**config.mk**
```make
export PLATFORM = asap7
export DESIGN_NAME = computer
export DESIGN_NICKNAME = d
export VERILOG_FILES = /design/src/rtl/computer.sv /design/src/rtl/computer_if.sv
export SDC_FILE = /design/constraint.sdc
export NUM_CORES = 1
export LEC_CHECK = 0
export BUFFER_PORTS_ARGS = -buffer_cell BUFx2_ASAP7_75t_R
export CORE_MARGIN = 1.5
export CORE_UTILIZATION = 45
export CORNER = BC
export CTS_CLUSTER_DIAMETER = 40
export DETAILED_ROUTE_END_ITERATION = 16
export SLEW_MARGIN = 20
export SYNTH_ARGS = -nofsm -noshare
export SYNTH_HDL_FRONTEND = slang
export SYNTH_SLANG_ARGS = --single-unit
```
**constraint.sdc**
```tcl
# times in ps, capacitances in fF
create_clock -name clk -period 290 [get_ports clk]
set_input_delay 14.5 -clock clk [delete_from_list [all_inputs] [get_ports clk]]
set_output_delay 14.5 -clock clk [all_outputs]
set_load 1 [all_outputs]
```
**src/rtl/computer.sv**
```systemverilog
// SAP-2-style 8-bit computer: multi-cycle microsequenced CPU plus a 16x8 unified RAM.
// Every instruction spends 5 fetch/decode cycles followed by 2 or 4 execute cycles.
package arch_defs_pkg;
   localparam int DATA_WIDTH = 8;
   localparam int ADDR_WIDTH = 4;

   typedef enum logic [3:0] {
      OP_NOP = 4'h0,
      OP_LDA = 4'h1,
      OP_ADD = 4'h2,
      OP_SUB = 4'h3,
      OP_STA = 4'h4,
      OP_LDI = 4'h5,
      OP_JMP = 4'h6,
      OP_OUT = 4'hE,
      OP_HLT = 4'hF
   } opcode_t;
endpackage

module cpu_register #(
   parameter int WIDTH = 8
) (
   input  logic             clk,
   input  logic             reset,
   input  logic             load,
   input  logic [WIDTH-1:0] data,
   output logic [WIDTH-1:0] latched_data
);
   always_ff @(posedge clk or negedge reset) begin
      if (!reset) begin
         latched_data <= '0;
      end else if (load) begin
         latched_data <= data;
      end
   end
endmodule

module ram import arch_defs_pkg::*; (
   input  logic      clk,
   input  logic      freeze,
   computer_if.slave bus
);
   logic [DATA_WIDTH-1:0] mem [0:(2**ADDR_WIDTH)-1];

   // Read is always registered from the current address, so a read in the
   // cycle after a write naturally returns the freshly written word.
   always_ff @(posedge clk) begin
      if (bus.we && !freeze) begin
         mem[bus.addr] <= bus.wdata;
      end
      bus.rdata <= mem[bus.addr];
   end

   task dump();
      for (int i = 0; i < 2**ADDR_WIDTH; i++) begin
         $display("[RAM] %0h: %02h", i, mem[i]);
      end
   endtask
endmodule

module cpu import arch_defs_pkg::*; (
   input  logic                  clk,
   input  logic                  reset,
   computer_if.master            bus,
   output logic [DATA_WIDTH-1:0] final_out,
   output logic                  halt
);
   typedef enum logic [1:0] {S_INIT, S_FETCH, S_EXEC, S_HALT} state_t;

   state_t                state;
   state_t                state_next;
   logic [2:0]            step;
   logic [2:0]            step_next;
   logic [2:0]            last_step;

   logic [ADDR_WIDTH-1:0] pc;
   logic [ADDR_WIDTH-1:0] mar;
   logic [DATA_WIDTH-1:0] ir;
   logic [DATA_WIDTH-1:0] a_q;
   logic [DATA_WIDTH-1:0] b_q;
   logic [DATA_WIDTH-1:0] a_in;
   logic [DATA_WIDTH-1:0] alu;
   logic [3:0]            opcode;
   logic [ADDR_WIDTH-1:0] operand;

   logic mar_from_pc, mar_from_ir, ir_load, pc_inc, pc_load;
   logic a_load_mem, a_load_imm, a_load_alu, sub, b_load;
   logic out_load, ram_we, halt_set, a_load;

   assign opcode    = ir[7:4];
   assign operand   = ir[ADDR_WIDTH-1:0];
   assign last_step = (opcode == OP_LDA || opcode == OP_ADD ||
                       opcode == OP_SUB || opcode == OP_STA) ? 3'd3 : 3'd1;

   always_ff @(posedge clk or negedge reset) begin
      if (!reset) begin
         state <= S_INIT;
         step  <= 3'd0;
      end else begin
         state <= state_next;
         step  <= step_next;
      end
   end

   always_comb begin
      state_next = state;
      step_next  = step;
      case (state)
         S_INIT: begin
            state_next = S_FETCH;
            step_next  = 3'd0;
         end
         S_FETCH: begin
            if (step == 3'd4) begin
               state_next = S_EXEC;
               step_next  = 3'd0;
            end else begin
               step_next = step + 3'd1;
            end
         end
         S_EXEC: begin
            if (step == last_step) begin
               state_next = (opcode == OP_HLT) ? S_HALT : S_FETCH;
               step_next  = 3'd0;
            end else begin
               step_next = step + 3'd1;
            end
         end
         S_HALT: begin
            state_next = S_HALT;
         end
         default: begin
            state_next = S_INIT;
            step_next  = 3'd0;
         end
      endcase
   end

   // Micro-operations per (state, step); unlisted opcodes fall through as NOP.
   always_comb begin
      mar_from_pc = 1'b0;
      mar_from_ir = 1'b0;
      ir_load     = 1'b0;
      pc_inc      = 1'b0;
      pc_load     = 1'b0;
      a_load_mem  = 1'b0;
      a_load_imm  = 1'b0;
      a_load_alu  = 1'b0;
      sub         = 1'b0;
      b_load      = 1'b0;
      out_load    = 1'b0;
      ram_we      = 1'b0;
      halt_set    = 1'b0;
      if (state == S_FETCH) begin
         mar_from_pc = (step == 3'd0);
         ir_load     = (step == 3'd2);
         pc_inc      = (step == 3'd3);
      end else if (state == S_EXEC) begin
         case (opcode)
            OP_LDA: begin
               mar_from_ir = (step == 3'd0);
               a_load_mem  = (step == 3'd3);
            end
            OP_ADD, OP_SUB: begin
               mar_from_ir = (step == 3'd0);
               b_load      = (step == 3'd2);
               a_load_alu  = (step == 3'd3);
               sub         = (opcode == OP_SUB);
            end
            OP_STA: begin
               mar_from_ir = (step == 3'd0);
               ram_we      = (step == 3'd2);
            end
            OP_LDI: a_load_imm = (step == 3'd1);
            OP_JMP: pc_load    = (step == 3'd0);
            OP_OUT: out_load   = (step == 3'd0);
            OP_HLT: halt_set   = (step == 3'd1);
            default: ;
         endcase
      end
   end

   always_ff @(posedge clk or negedge reset) begin
      if (!reset) begin
         pc   <= '0;
         mar  <= '0;
         halt <= 1'b0;
      end else begin
         if (mar_from_pc) begin
            mar <= pc;
         end else if (mar_from_ir) begin
            mar <= operand;
         end
         if (pc_load) begin
            pc <= operand;
         end else if (pc_inc) begin
            pc <= pc + 4'd1;
         end
         if (halt_set) begin
            halt <= 1'b1;
         end
      end
   end

   assign alu    = sub ? (a_q - b_q) : (a_q + b_q);
   assign a_load = a_load_mem | a_load_imm | a_load_alu;

   always_comb begin
      a_in = bus.rdata;
      if (a_load_imm) begin
         a_in = {{(DATA_WIDTH-ADDR_WIDTH){1'b0}}, operand};
      end else if (a_load_alu) begin
         a_in = alu;
      end
   end

   cpu_register #(.WIDTH(DATA_WIDTH)) u_register_A (
      .clk(clk), .reset(reset), .load(a_load), .data(a_in), .latched_data(a_q)
   );
   cpu_register #(.WIDTH(DATA_WIDTH)) u_register_B (
      .clk(clk), .reset(reset), .load(b_load), .data(bus.rdata), .latched_data(b_q)
   );
   cpu_register #(.WIDTH(DATA_WIDTH)) u_register_IR (
      .clk(clk), .reset(reset), .load(ir_load), .data(bus.rdata), .latched_data(ir)
   );
   cpu_register #(.WIDTH(DATA_WIDTH)) u_register_OUT (
      .clk(clk), .reset(reset), .load(out_load), .data(a_q), .latched_data(final_out)
   );

   assign bus.addr  = mar;
   assign bus.wdata = a_q;
   assign bus.we    = ram_we;
endmodule

module computer import arch_defs_pkg::*; (
   input  logic                  clk,
   input  logic                  reset,
   output logic [DATA_WIDTH-1:0] final_out
);
   logic halt;

   computer_if #(.DATA_WIDTH(DATA_WIDTH), .ADDR_WIDTH(ADDR_WIDTH)) bus ();

   cpu u_cpu (
      .clk       (clk),
      .reset     (reset),
      .bus       (bus),
      .final_out (final_out),
      .halt      (halt)
   );

   ram u_ram (
      .clk    (clk),
      .freeze (halt),
      .bus    (bus)
   );
endmodule

```
**src/rtl/computer_if.sv**
```systemverilog
// CPU-to-RAM bus: registered-read, synchronous-write single-port memory access.
interface computer_if #(
   parameter int DATA_WIDTH = 8,
   parameter int ADDR_WIDTH = 4
);
   logic [ADDR_WIDTH-1:0] addr;
   logic [DATA_WIDTH-1:0] wdata;
   logic [DATA_WIDTH-1:0] rdata;
   logic                  we;

   modport master (output addr, output wdata, output we, input rdata);
   modport slave  (input addr, input wdata, input we, output rdata);
endinterface

```
Word-level counts from Yosys, hierarchy flattened
Memories as Yosys holds them, arrays and structs flattened. A register that Yosys moved wholly into a read port is not among the register bits.
Cells that the tools add are included.
W data, S select, Z words.
Storage, ports and cells
  register bits: 46
  bits in writable memories: 128
  word-level logic and storage cells: 97
  memories kept: 1
Memory list
  u_ram.mem: words 16, width 8, read ports 1, clocked after Yosys merged registers in 1, wr ports 1, line computer.sv:43  | logic [DATA_WIDTH-1:0] mem [0:(2**ADDR_WIDTH)-1];
Operators by class
  add/subtract/negate cells: 4
  equal/unequal tests: 18
  multiplexer cells: 50
  bitwise gates (word level): 2
  reductions and logical operators: 13
Operators by type and width (number)
  $mux W1: 35
  $mux W8: 3
  $mux W4: 4
  $eq A4 B3 Y1 const B: 3
  $pmux W3 S3: 1
  $add A8 B8 Y8: 1
  $eq A4 B2 Y1 const B: 2
  $eq A4 B4 Y1 const B: 2
  $mux W2: 4
  $pmux W2 S4: 1
  $sub A8 B8 Y8: 1
  $eq A3 B2 Y1 const B: 2
  $mux W3: 2
  $add A4 B1 Y4 const B: 1
  $eq A2 B2 Y1 const B: 2
  $eq A4 B1 Y1 const B: 1
  $ne A2 B1 Y1 const B: 2
  $reduce_bool A2 Y1: 2
  $reduce_or A4 Y1: 1
  $add A3 B1 Y3 const B: 1
  $eq A3 B1 Y1 const B: 1
  $eq A3 B3 Y1: 1
  $eq A3 B3 Y1 const B: 1
  $logic_not A3 Y1: 1
  other kinds (9): 12

Longest topological paths before layout
Gate-level depths: netlist (run 1).
  depth in word-level cells: 8
  depth in mapped cells: 13

Hierarchy
Synthesis (run 1) repeated with hierarchy kept, for this count alone.
Unflattened totals
  cells, all modules: 1128
  area, all modules: 141.980 µm²
Modules (own cells, without submodules)
  ram: instances 1, cells an instance 746, area each 93.137 µm², seq. area each 39.658 µm²
  cpu: instances 1, cells an instance 242, area each 27.731 µm², seq. area each 5.307 µm²
  cpu_register: instances 4, cells an instance 35, area each 5.278 µm², seq. area each 3.033 µm²

Least setup slack after synthesis (run 1)
OpenSTA, ideal clock, no wires.
  kind: reg-to-reg
  start point: register u_cpu.state[0]
  end point: register u_cpu.u_register_A.latched_data[6]
  library setup time: 14.8 ps
  arrival time: 292.5 ps
  required time: 275.2 ps
  setup slack: -17.4 ps
  stages on the path, launching flop included: 14
  buffers on the path: 1
  clock period less this slack: 307.4 ps
  path through: DFFASRHQNx1 BUFx6f INVx4 OR5x1 AND2x2 XNOR2x2 FAx1 INVx1 MAJx2 MAJx2 MAJx2 MAJx2 XNOR2x1 AO221x2
On the way
  cells in the longest elaborated chain, start to end: 6
  elaborated cells on any way between the ends: 15
  classes of those cells: eq/ne: 2; mux: 11; bitwise: 2
Ends and longest elaborated chain
  start, declared: line computer.sv:70  | state_t state;
  start signal, assigned: line computer.sv:100  | state <= state_next;
  $eq A2 B2 Y1: line computer.sv:158  | end else if (state == S_EXEC) begin
  $mux W1: line computer.sv:158
  $mux W1: line computer.sv:154  | if (state == S_FETCH) begin
  $mux W8: line computer.sv:205  | assign alu = sub ? (a_q - b_q) : (a_q + b_q);
  $mux W8: line computer.sv:212  | end else if (a_load_alu) begin
  $mux W8: line computer.sv:210  | if (a_load_imm) begin
  end signal, assigned: line computer.sv:33  | latched_data <= data;
  end, declared: line computer.sv:27  | output logic [WIDTH-1:0] latched_data
Several ways; a longest one is shown, not always the timed one.
A chain may end at the register's enable or synchronous reset.

Final worst setup path (run 1)
  start point: register u_cpu.state[0]
  end point: memory u_ram.mem[9][7]
On the way
  cells in the longest elaborated chain, start to end: 6
  elaborated cells on any way between the ends: 7
  classes of those cells: eq/ne: 2; mux: 4; reduce/logical: 1
Ends and longest elaborated chain
  $eq A2 B2 Y1: line computer.sv:158
  $mux W1: line computer.sv:158
  $mux W1 *: line computer.sv:154
  $logic_and A1 B1 Y1 *: line computer.sv:48  | if (bus.we && !freeze) begin
  $mux W1 *: line computer.sv:48
  $mux W1 (implied by the code) *: line computer.sv:49  | mem[bus.addr] <= bus.wdata;
  end, declared: line computer.sv:43
Every way passes the cells marked *; elsewhere a longest branch is shown, timed or not.

==> impl_metrics.json, run 1 <==
{
  "status": "complete, but fails checks",
  "violations": "negative hold slack, negative setup slack",
  "synth_area_um2": 138.0,
  "clock_sinks": 182,
  "start_util_pct": 45.65,
  "final_cell_area_um2": 149.0,
  "clk_pin_slew_ps": 16,
  "fp.dieArea_um2": 420.8,
  "gp_congestion": 0.5358,
  "fin_util_pct": 49.28,
  "hold_viol": 8,
  "critPathLaunchType": "flip-flop",
  "p_per_area_nw_per_um2": 11570,
  "synth_warnings": 1,
  "post_drt_wl_per_cell_um": 2.117,
  "rsz0062_at_grt": "true",
  "dr.pass1.iters": 4,
  "cts_tree": "done",
  "finalMaxSlewViolations": 0,
  "ys_seq_elements": 182,
  "async_reset_ff_share_pct": 25.27,
  "ys_top_cells_by_area": "DFFHQNx1, DFFASRHQNx1, NAND2x1, OA21x2, OA211x2",
  "worst_ep_arrival_time_ps": 347,
  "ir_drop_mv": 4.669,
  "fin_ws_ps": -3.552,
  "nNetsFinal": 1094,
  "wl_m2_mm": 1.120,
  "drive_gt1_share_pct": 33.33,
  "yosysTopAreaCell": "DFFHQNx1",
  "io_buffers": 9,
  "overflow": 0,
  "synth_top_area_share_pct": 28.73,
  "antenna_cells": 0,
  "synthFlopType": "DFFHQNx1",
  "p_leak_uw": 0.1085,
  "synthCells": 1057,
  "core_area_um2": 302.3,
  "clk-insertion-delay-late_ps": 66,
  "synth.most_common_cell": "NAND2x1",
  "finClkSkew_ps": 4.970,
  "dpl-instance-area_um2": 141.7,
  "die_w_um": 20.51,
  "clock_path_buffers": 2,
  "place_ws_ps": -0.7591,
  "maxCapViolCount": 0,
  "setup_viol": 22,
  "max_freq_mhz": 3407,
  "endpoint_kind": "flip-flop",
  "row_count": 64,
  "ioPinCount": 10,
  "numCtsBuffers": 17,
  "viasPerCell": 7.260,
  "fill_cells": 1562,
  "drtIter0Drc": 230,
  "finalSetupTns_ps": -33.80,
  "worst_pin_slew_ps": 204.4,
  "whs_ps": -5.624,
  "htreeDepth": 4,
  "dp_hpwl_mm": 1.755,
  "crit_fanout": 12,
  "critical_path_required_ps": 343,
  "ys_types": 40,
  "synth_area_per_cell_um2": 0.1306,
  "relSlewSlack_pct": 36.11,
  "cts_root_buf": "BUFx4",
  "ant_nets": 0,
  "synth_common_cells": "NAND2x1, DFFHQNx1, OA21x2",
  "wl_mm": 2.608,
  "fp.dieH_um": 20.51,
  "route.m3.wl_mm": 1.337,
  "power_uw": 1724,
  "grt_pass1_vias": 7969,
  "area_delta_synth_final_pct": 7.932,
  "finalCritPeriodShare_pct": 101.2,
  "ys_seq_area_share_pct": 41.36,
  "grt_pass1_wl_mm": 4.157,
  "fin_crit_ps": 293.6,
  "crit_type": "flip-flop to flip-flop",
  "hp-class": "primary input to async pin",
  "route.m4.wl_um": 122,
  "vias": 8944,
  "track_usage_pct": 7.745,
  "grt_max_degree": 123,
  "route.detailed.drc": 0
}
## sequential cells by signal, summed over array words and instances, names as in the netlist
name and flops:
u_ram.bus.rdata 8, u_cpu.state 2, u_cpu.u_register_B.latched_data 8, u_cpu.u_register_A.latched_data 8, u_cpu.pc 4, u_cpu.halt 1, u_cpu.u_register_OUT.latched_data 8, u_cpu.step 3
u_cpu.u_register_IR.latched_data 8, u_ram.mem 128, u_cpu.bus.addr 4
## cell families after synthesis
family	share of synthesized area, %
AOI/OAI and AO/OA	26.41
and+or+nand+nor	21.78
DFF	41.36
buffers and inverters	7.341
xor gates and xnor gates	2.356
adders and majority gates	0.7183
other	0.03169
## path summary, 6_finish.rpt
kind	end	cells after the start	start	slack, ps
setup / recovery	u_ram.mem[9][7]$_DFFE_PP_	8	u_cpu.state[0]$_DFFE_PN0P_	-4
hold / removal	u_cpu.step[1]$_DFFE_PN0P_	3	reset	-6
setup reg to reg	u_ram.mem[9][7]$_DFFE_PP_	8	u_cpu.state[0]$_DFFE_PN0P_	-4
hold reg to reg	u_cpu.halt$_DFFE_PN0P_	1	u_cpu.halt$_DFFE_PN0P_	37
max in group asynchronous	u_cpu.u_register_OUT.latched_data[1]$_DFFE_PN0P_	3	reset	245
min in group clk	u_cpu.halt$_DFFE_PN0P_	1	u_cpu.halt$_DFFE_PN0P_	37
## where the power goes
group / switching (uW) / total [uW] / internal (uW)
logic: 10.5 / 11.3 / 0.702
clock network: 424 / 861 / 436
registers: 0 / 852 / 852
## metal layers
layer / vias up / share of wire, % / track usage (%)
M3: 294 / 51 / 16.36
M6: 0 / 0 / 0
M7: - / 0 / 0
M5: 0 / 1.1 / 1.352
M4: 30 / 4.7 / 1.375
M1: 3560 / - / -
M2: 5060 / 43 / 18.38
## metrics by stage
step / instances / hold slack [ps]
4_1_cts: 1232 / 3.945
3_5_place_dp: 1197 / 36.57
2_1_floorplan: 1102 / -2.404
3_3_place_gp: 1197 / 36.77
5_1_grt: 1232 / 6.203
6_report: 1232 / -5.624
## layout by cell type (no fill, tap or decap), types with 3 or more instances in the layout
cell type	n
INVx6	3
AO32x1	3
OAI21x1	13
BUFx3	33
XNOR2x2	15
OR4x1	3
BUFx10	16
NAND2x1	165
OR2x2	9
OA211x2	59
CKINVDCx5p33	4
AND3x1	48
AO21x1	72
AND2x2	65
AOI21x1	51
INVx1	94
NOR2x1	14
AO222x2	4
XNOR2x1	3
DFFHQNx1	136
OR3x1	23
OA21x2	123
MAJx2	6
AOI22x1	3
AND4x1	3
DFFASRHQNx1	46
TIEHIx1	46
AOI211x1	3
BUFx2	11
## worst max-delay path, stage by stage (launching register included)
cell	delay, ps
DFFASRHQNx1	51
BUFx3	25
AND2x2	21
AND3x1	20
AND5x1	39
AND3x1	45
NAND2x1	37
AND2x2	28
AOI21x1	9
## timing repair
action,CTS,global route
setup buffers,1,0
pin swaps,1,0
endpoints found under the hold margin,46,0
hold buffers,2,0
endpoints found under the setup margin,5,51
gates resized for setup,1,0
## layout make-up
cell class / count / area, um2 / share of cell area, %
multi-input cells: 703 / 70.82 / 47.53
flip-flops and latches: 182 / 57.10 / 38.32
inverters: 96 / 4.257 / 2.858
repair buffers: 45 / 4.126 / 2.770
clock buffers: 19 / 4.039 / 2.711
well taps: 128 / 3.732 / 2.505
clock inverters: 13 / 2.901 / 1.948
tie cells: 46 / 2.012 / 1.351
Power figures use the tool's default switching activity.
==> inputs of run 2 (changes only) <==
- REMOVE_ABC_BUFFERS: default -> 1
==> run 2 against run 1 <==
Compared with the run above:
- the run ends with negative setup slack unresolved
- core utilization rose by 0.28 points
- hold slack improved by 7.7 ps
- sequential power barely moved
- die area did not move
==> impl_metrics.json, run 2 (synthesis results as in run 1) <==
{
  "dp_hpwl_mm": 1.840,
  "crit_fanout": 12,
  "grt_pass1_vias": 8036,
  "final_cell_mix": "NAND2x1, DFFHQNx1, OA21x2, INVx1, AO21x1",
  "critical_path_required_ps": 341,
  "fp.dieH_um": 20.51,
  "track_usage_pct": 7.872,
  "wl_mm": 2.677,
  "rsz0062_at_grt": "true",
  "r2r_slack_ps": -3,
  "start_util_pct": 45.65,
  "crit_start": "u_cpu.state[0]$_DFFE_PN0P_",
  "r2r_start": "u_cpu.state[0]$_DFFE_PN0P_",
  "status": "complete, but fails checks",
  "setup_viol": 11,
  "worst_ep_arrival_time_ps": 344,
  "drive_gt1_share_pct": 33.81,
  "numCtsBuffers": 17,
  "hold_viol": 0,
  "rr_endpoint": "u_ram.mem[0][7]$_DFFE_PP_",
  "finClkSkew_ps": 8.135,
  "cts_tree": "done",
  "largest_reg_flops": 128,
  "worst_r2r_path_depth": 8,
  "worstSetupEndpoint": "u_ram.mem[0][7]$_DFFE_PP_",
  "clock_sinks": 182,
  "hp-class": "primary input to async pin",
  "multi_input_area_um2": 70.82,
  "htreeDepth": 4,
  "critPathLaunchType": "flip-flop",
  "relSlewSlack_pct": 51.35,
  "maxCapViolCount": 0,
  "post_drt_wl_per_cell_um": 2.159,
  "area_delta_synth_final_pct": 8.556,
  "grt_pass1_wl_mm": 4.195,
  "max_freq_mhz": 3410,
  "fin_util_pct": 49.56,
  "crit_type": "flip-flop to flip-flop",
  "gp_congestion": 0.5455,
  "regMostFlops": "u_ram.mem",
  "io_buffers": 9,
  "fp.dieArea_um2": 420.8,
  "p_per_area_nw_per_um2": 11690,
  "fill_cells": 1574,
  "violations": "negative setup slack",
  "route.detailed.drc": 0,
  "nNetsFinal": 1102,
  "seq_area_um2": 57.10,
  "viasPerCell": 7.196,
  "ir_drop_mv": 5.932,
  "ant_nets": 0,
  "core_area_um2": 302.3,
  "fin_crit_ps": 293.2,
  "endpoint_kind": "flip-flop",
  "dr.pass1.iters": 4,
  "clk_pin_slew_ps": 15,
  "worst_pin_slew_ps": 155.7,
  "fin_ws_ps": -3.220,
  "die_w_um": 20.51,
  "vias": 8923,
  "clk-insertion-delay-late_ps": 68,
  "row_count": 64,
  "clock_path_buffers": 2,
  "overflow": 0,
  "final_cell_area_um2": 149.8,
  "p_leak_uw": 0.1094,
  "cts_root_buf": "BUFx4",
  "antenna_cells": 0,
  "finalMaxSlewViolations": 0,
  "layout_commonest_cell": "NAND2x1",
  "dpl-instance-area_um2": 142.1,
  "drtIter0Drc": 236,
  "ioPinCount": 10,
  "grt_max_degree": 47,
  "finalCritPeriodShare_pct": 101.1
}
[run 2: metal layers]
layer,GRT usage [%],part of all wire [%],routed length (um)
M2,18.82,43,1160
M3,16.47,51,1367
M4,1.702,4.7,127
M5,1.080,0.82,22
M6,0,0,0
M7,0,0,0
[run 2: power breakdown]
part	total, uW	switching [uW]	leakage [uW]	internal, uW
clock network	889	460	0.00541	429
registers	851	0	0.0241	851
logic	11.2	10.5	0.0799	0.701
total	1750	471	0.109	1280
[run 2: worst max-delay path: stages (launching register included)]
cell and delay (ps):
DFFASRHQNx1 51, BUFx3 24, AND2x2 21, AND3x1 25, AND5x1 40, AND3x1 40, NAND2x1 39, AND2x2 27
AOI21x1 9
[run 2: stage by stage]
step / setup WS, ps / std cells / hold slack, ps / setup TNS [ps] / power (uW)
finish: -3.220 / 1240 / 2.080 / -14.15 / 1752
global route: -11.37 / 1240 / 5.002 / -383.7 / 1787
CTS: -2.224 / 1238 / 2.905 / -2.224 / 1762
floorplan: -284.5 / 1027 / -2.404 / -29233 / 887.2
detailed placement: -5.170 / 1203 / 37.71 / -7.660 / 892.3
global placement: -4.861 / 1203 / 36.46 / -6.887 / 892.3
[run 2: area by class of cell]
cell class                      instances  area share [%]
Clock buffer                           18           2.540
Clock inverter                         14           2.316
Inverter                               96           2.841
Tap cell                              128           2.491
Sequential cell                       182           38.10
Timing Repair Buffer                   53           3.104
Tie cell                               46           1.343
Multi-Input combinational cell        703           47.26
[run 2: worst min path at each step]
| stage | slack [ps] | depth (start not counted) | to | from |
|---|---|---|---|---|
| global placement | 36 | 1 | u_cpu.halt$_DFFE_PN0P_ | u_cpu.halt$_DFFE_PN0P_ |
| floorplan | -2 | 0 | u_cpu.bus.addr[0]$_DFFE_PN0P_ | reset |
| detailed placement | 38 | 1 | u_cpu.halt$_DFFE_PN0P_ | u_cpu.halt$_DFFE_PN0P_ |
| global route | 5 | 3 | u_cpu.pc[0]$_DFFE_PN0P_ | reset |
| finish | 2 | 3 | u_cpu.pc[0]$_DFFE_PN0P_ | reset |
| CTS | 3 | 3 | u_cpu.pc[0]$_DFFE_PN0P_ | reset |
[run 2: timing repair]
action	in CTS	in global routing
hold buffers	2	0
pin swaps	6	4
endpoints found under the setup margin	2	67
setup buffers	1	2
gates resized for setup	0	1
hold endpoints to repair	46	0
==> inputs of run 3 (changes only) <==
==> constraint.sdc (replaced) <==
# times in ps, capacitances in fF
create_clock -name clk -period 290 [get_ports clk]
set_input_delay 0 -clock clk [delete_from_list [all_inputs] [get_ports clk]]
set_output_delay 0 -clock clk [all_outputs]
set_load 1 [all_outputs]
==> run 3 against run 2 <==
Compared with the run above:
- the flow still finishes with violations (negative setup slack)
- clock skew is 0.26 ps higher
- setup slack better by 0.57 ps
- sequential share of layout area hardly changed
- fmax is 0.19% higher
- count of clock-buffer cells in the layout stayed put
- register-to-register slack hardly changed
- global-route usage hardly changed
- non-clock buffer count is 2 higher
- clock power hardly changed
- hold slack better by 8.6 ps
- critical path type unchanged
==> impl_metrics.json, run 3 (synthesis results as in run 1) <==
{
  "status": "complete, but fails checks",
  "violations": "negative setup slack",
  "io_buffers": 9,
  "track_usage_pct": 7.873,
  "die_w_um": 20.51,
  "finalSetupTns_ps": -13.30,
  "fin_crit_ps": 292.7,
  "hp-class": "primary input to async pin",
  "finClkSkew_ps": 8.397,
  "rr_endpoint": "u_ram.mem[0][7]$_DFFE_PP_",
  "nNetsFinal": 1104,
  "route.detailed.drc": 0,
  "clockPowerShare_pct": 50.7,
  "ir_drop_mv": 5.932,
  "relSlewSlack_pct": 51.30,
  "start_util_pct": 45.65,
  "dr.pass1.iters": 2,
  "r2r_start": "u_cpu.state[0]$_DFFE_PN0P_",
  "clock_sinks": 182,
  "fin_ws_ps": -2.653,
  "route.m3.wl_mm": 1.372,
  "hold_viol": 0,
  "crit_type": "flip-flop to flip-flop",
  "place_ws_ps": -5.170,
  "fp.dieArea_um2": 420.8,
  "core_area_um2": 302.3,
  "largest_reg_flops": 128,
  "wl_mm": 2.680,
  "final_cell_mix": "NAND2x1, DFFHQNx1, OA21x2, INVx1, AO21x1",
  "worst_r2r_path_depth": 8,
  "gp_congestion": 0.5455,
  "switching_share_pct": 26.85,
  "viasPerCell": 7.199,
  "cts_tree": "done",
  "crit_fanout": 12,
  "p_int_uw": 1281,
  "grt_pass1_vias": 8045,
  "power_frac_comb_pct": 0.7,
  "overflow": 0,
  "finalCritPeriodShare_pct": 100.9,
  "endpoint_kind": "flip-flop",
  "setup_viol": 11,
  "clk-insertion-delay-late_ps": 68,
  "clock_path_buffers": 2,
  "rsz0062_at_grt": "true",
  "p_per_area_nw_per_um2": 11680,
  "fp.dieH_um": 20.51,
  "critPathLaunchType": "flip-flop",
  "regMostFlops": "u_ram.mem",
  "numCtsBuffers": 17,
  "cts_root_buf": "BUFx4",
  "layout_commonest_cell": "NAND2x1",
  "route.m4.wl_um": 123,
  "p_seq_share_pct": 48.6,
  "stdcell_count": 1242,
  "post_drt_wl_per_cell_um": 2.158,
  "row_count": 64,
  "p_sw_uw": 470.3,
  "dp_hpwl_mm": 1.840,
  "final_cell_area_um2": 150.0,
  "dpl-instance-area_um2": 142.1,
  "antenna_cells": 0,
  "wl_m2_mm": 1.163,
  "r2r_slack_ps": -3,
  "worst_ep_arrival_time_ps": 344,
  "vias": 8941,
  "finalMaxSlewViolations": 0,
  "p_leak_uw": 0.1095,
  "ant_nets": 0,
  "drive_gt1_share_pct": 33.93,
  "maxCapViolCount": 0,
  "max_freq_mhz": 3417,
  "grt_max_degree": 47,
  "area_delta_synth_final_pct": 8.661,
  "ioPinCount": 10,
  "clk_pin_slew_ps": 15,
  "placed_cells": 1203,
  "htreeDepth": 4,
  "drtIter0Drc": 235,
  "worst_pin_slew_ps": 155.8,
  "critical_path_required_ps": 342,
  "grt_pass1_wl_mm": 4.197,
  "crit_start": "u_cpu.state[0]$_DFFE_PN0P_"
}
-- run 3: power by group through the flow --
| stage | clock network (uW) | logic (uW) | registers [uW] |
|---|---|---|---|
| 2_1_floorplan | 0 | 5.55 | 882 |
| 3_3_place_gp | 0 | 10.6 | 882 |
| 3_5_place_dp | 0 | 10.6 | 882 |
| 6_report | 889 | 11.8 | 851 |
| 5_1_grt | 925 | 13.1 | 850 |
| 4_1_cts | 898 | 11.8 | 852 |
-- run 3: stage by stage --
stage / utilization, % / total power, uW / hold slack, ps
after floorplan: - / 887.2 / -16.90
after global placement: 47.00 / 892.3 / 35.65
after detailed placement: 47.00 / 892.3 / 34.72
after CTS: 49.53 / 1762 / 11.00
after global routing: 49.61 / 1788 / 13.87
final: 49.61 / 1752 / 10.67
-- run 3: area by class of cell --
cell class	count	area, um2
repair buffers	55	4.797
well taps	128	3.732
flip-flops and latches	182	57.10
multi-input cells	703	70.82
clock buffers	18	3.805
fillers	1572	152.3
inverters	96	4.257
tie cells	46	2.012
clock inverters	14	3.470
-- run 3: worst max-delay path: stages, from the launching register on --
cell	delay, ps
DFFASRHQNx1	51
BUFx3	25
AND2x2	21
AND3x1	25
AND5x1	40
AND3x1	40
NAND2x1	39
AND2x2	27
AOI21x1	9
-- run 3: how the worst max path moves through the flow --
stage / end / slack (ps) / depth (start not counted)
2_1_floorplan: u_ram.mem[6][7]$_DFFE_PP_ / -284 / 5
3_3_place_gp: u_cpu.u_register_A.latched_data[6]$_DFFE_PN0P_ / -5 / 12
3_5_place_dp: u_cpu.u_register_A.latched_data[6]$_DFFE_PN0P_ / -5 / 12
4_1_cts: u_cpu.u_register_A.latched_data[6]$_DFFE_PN0P_ / -2 / 12
5_1_grt: u_ram.mem[0][7]$_DFFE_PP_ / -11 / 8
6_report: u_ram.mem[0][7]$_DFFE_PP_ / -3 / 8
-- run 3: repair_timing --
action | CTS | global route
endpoints found under the hold margin | 46 | 0
gates cloned | 0 | 0
setup endpoints to repair | 2 | 67
gates resized for setup | 0 | 1
hold buffers | 4 | 0
setup buffers | 1 | 2
pin swaps | 6 | 4
-- run 3: layer usage --
layer | GRT usage [%] | up-vias | part of all wire [%]
M6 | 0 | 0 | 0
M7 | 0 | - | 0
M5 | 1.080 | 0 | 0.78
M4 | 1.702 | 23 | 4.6
M3 | 16.47 | 255 | 51
M2 | 18.83 | 5083 | 43
M1 | - | 3580 | -
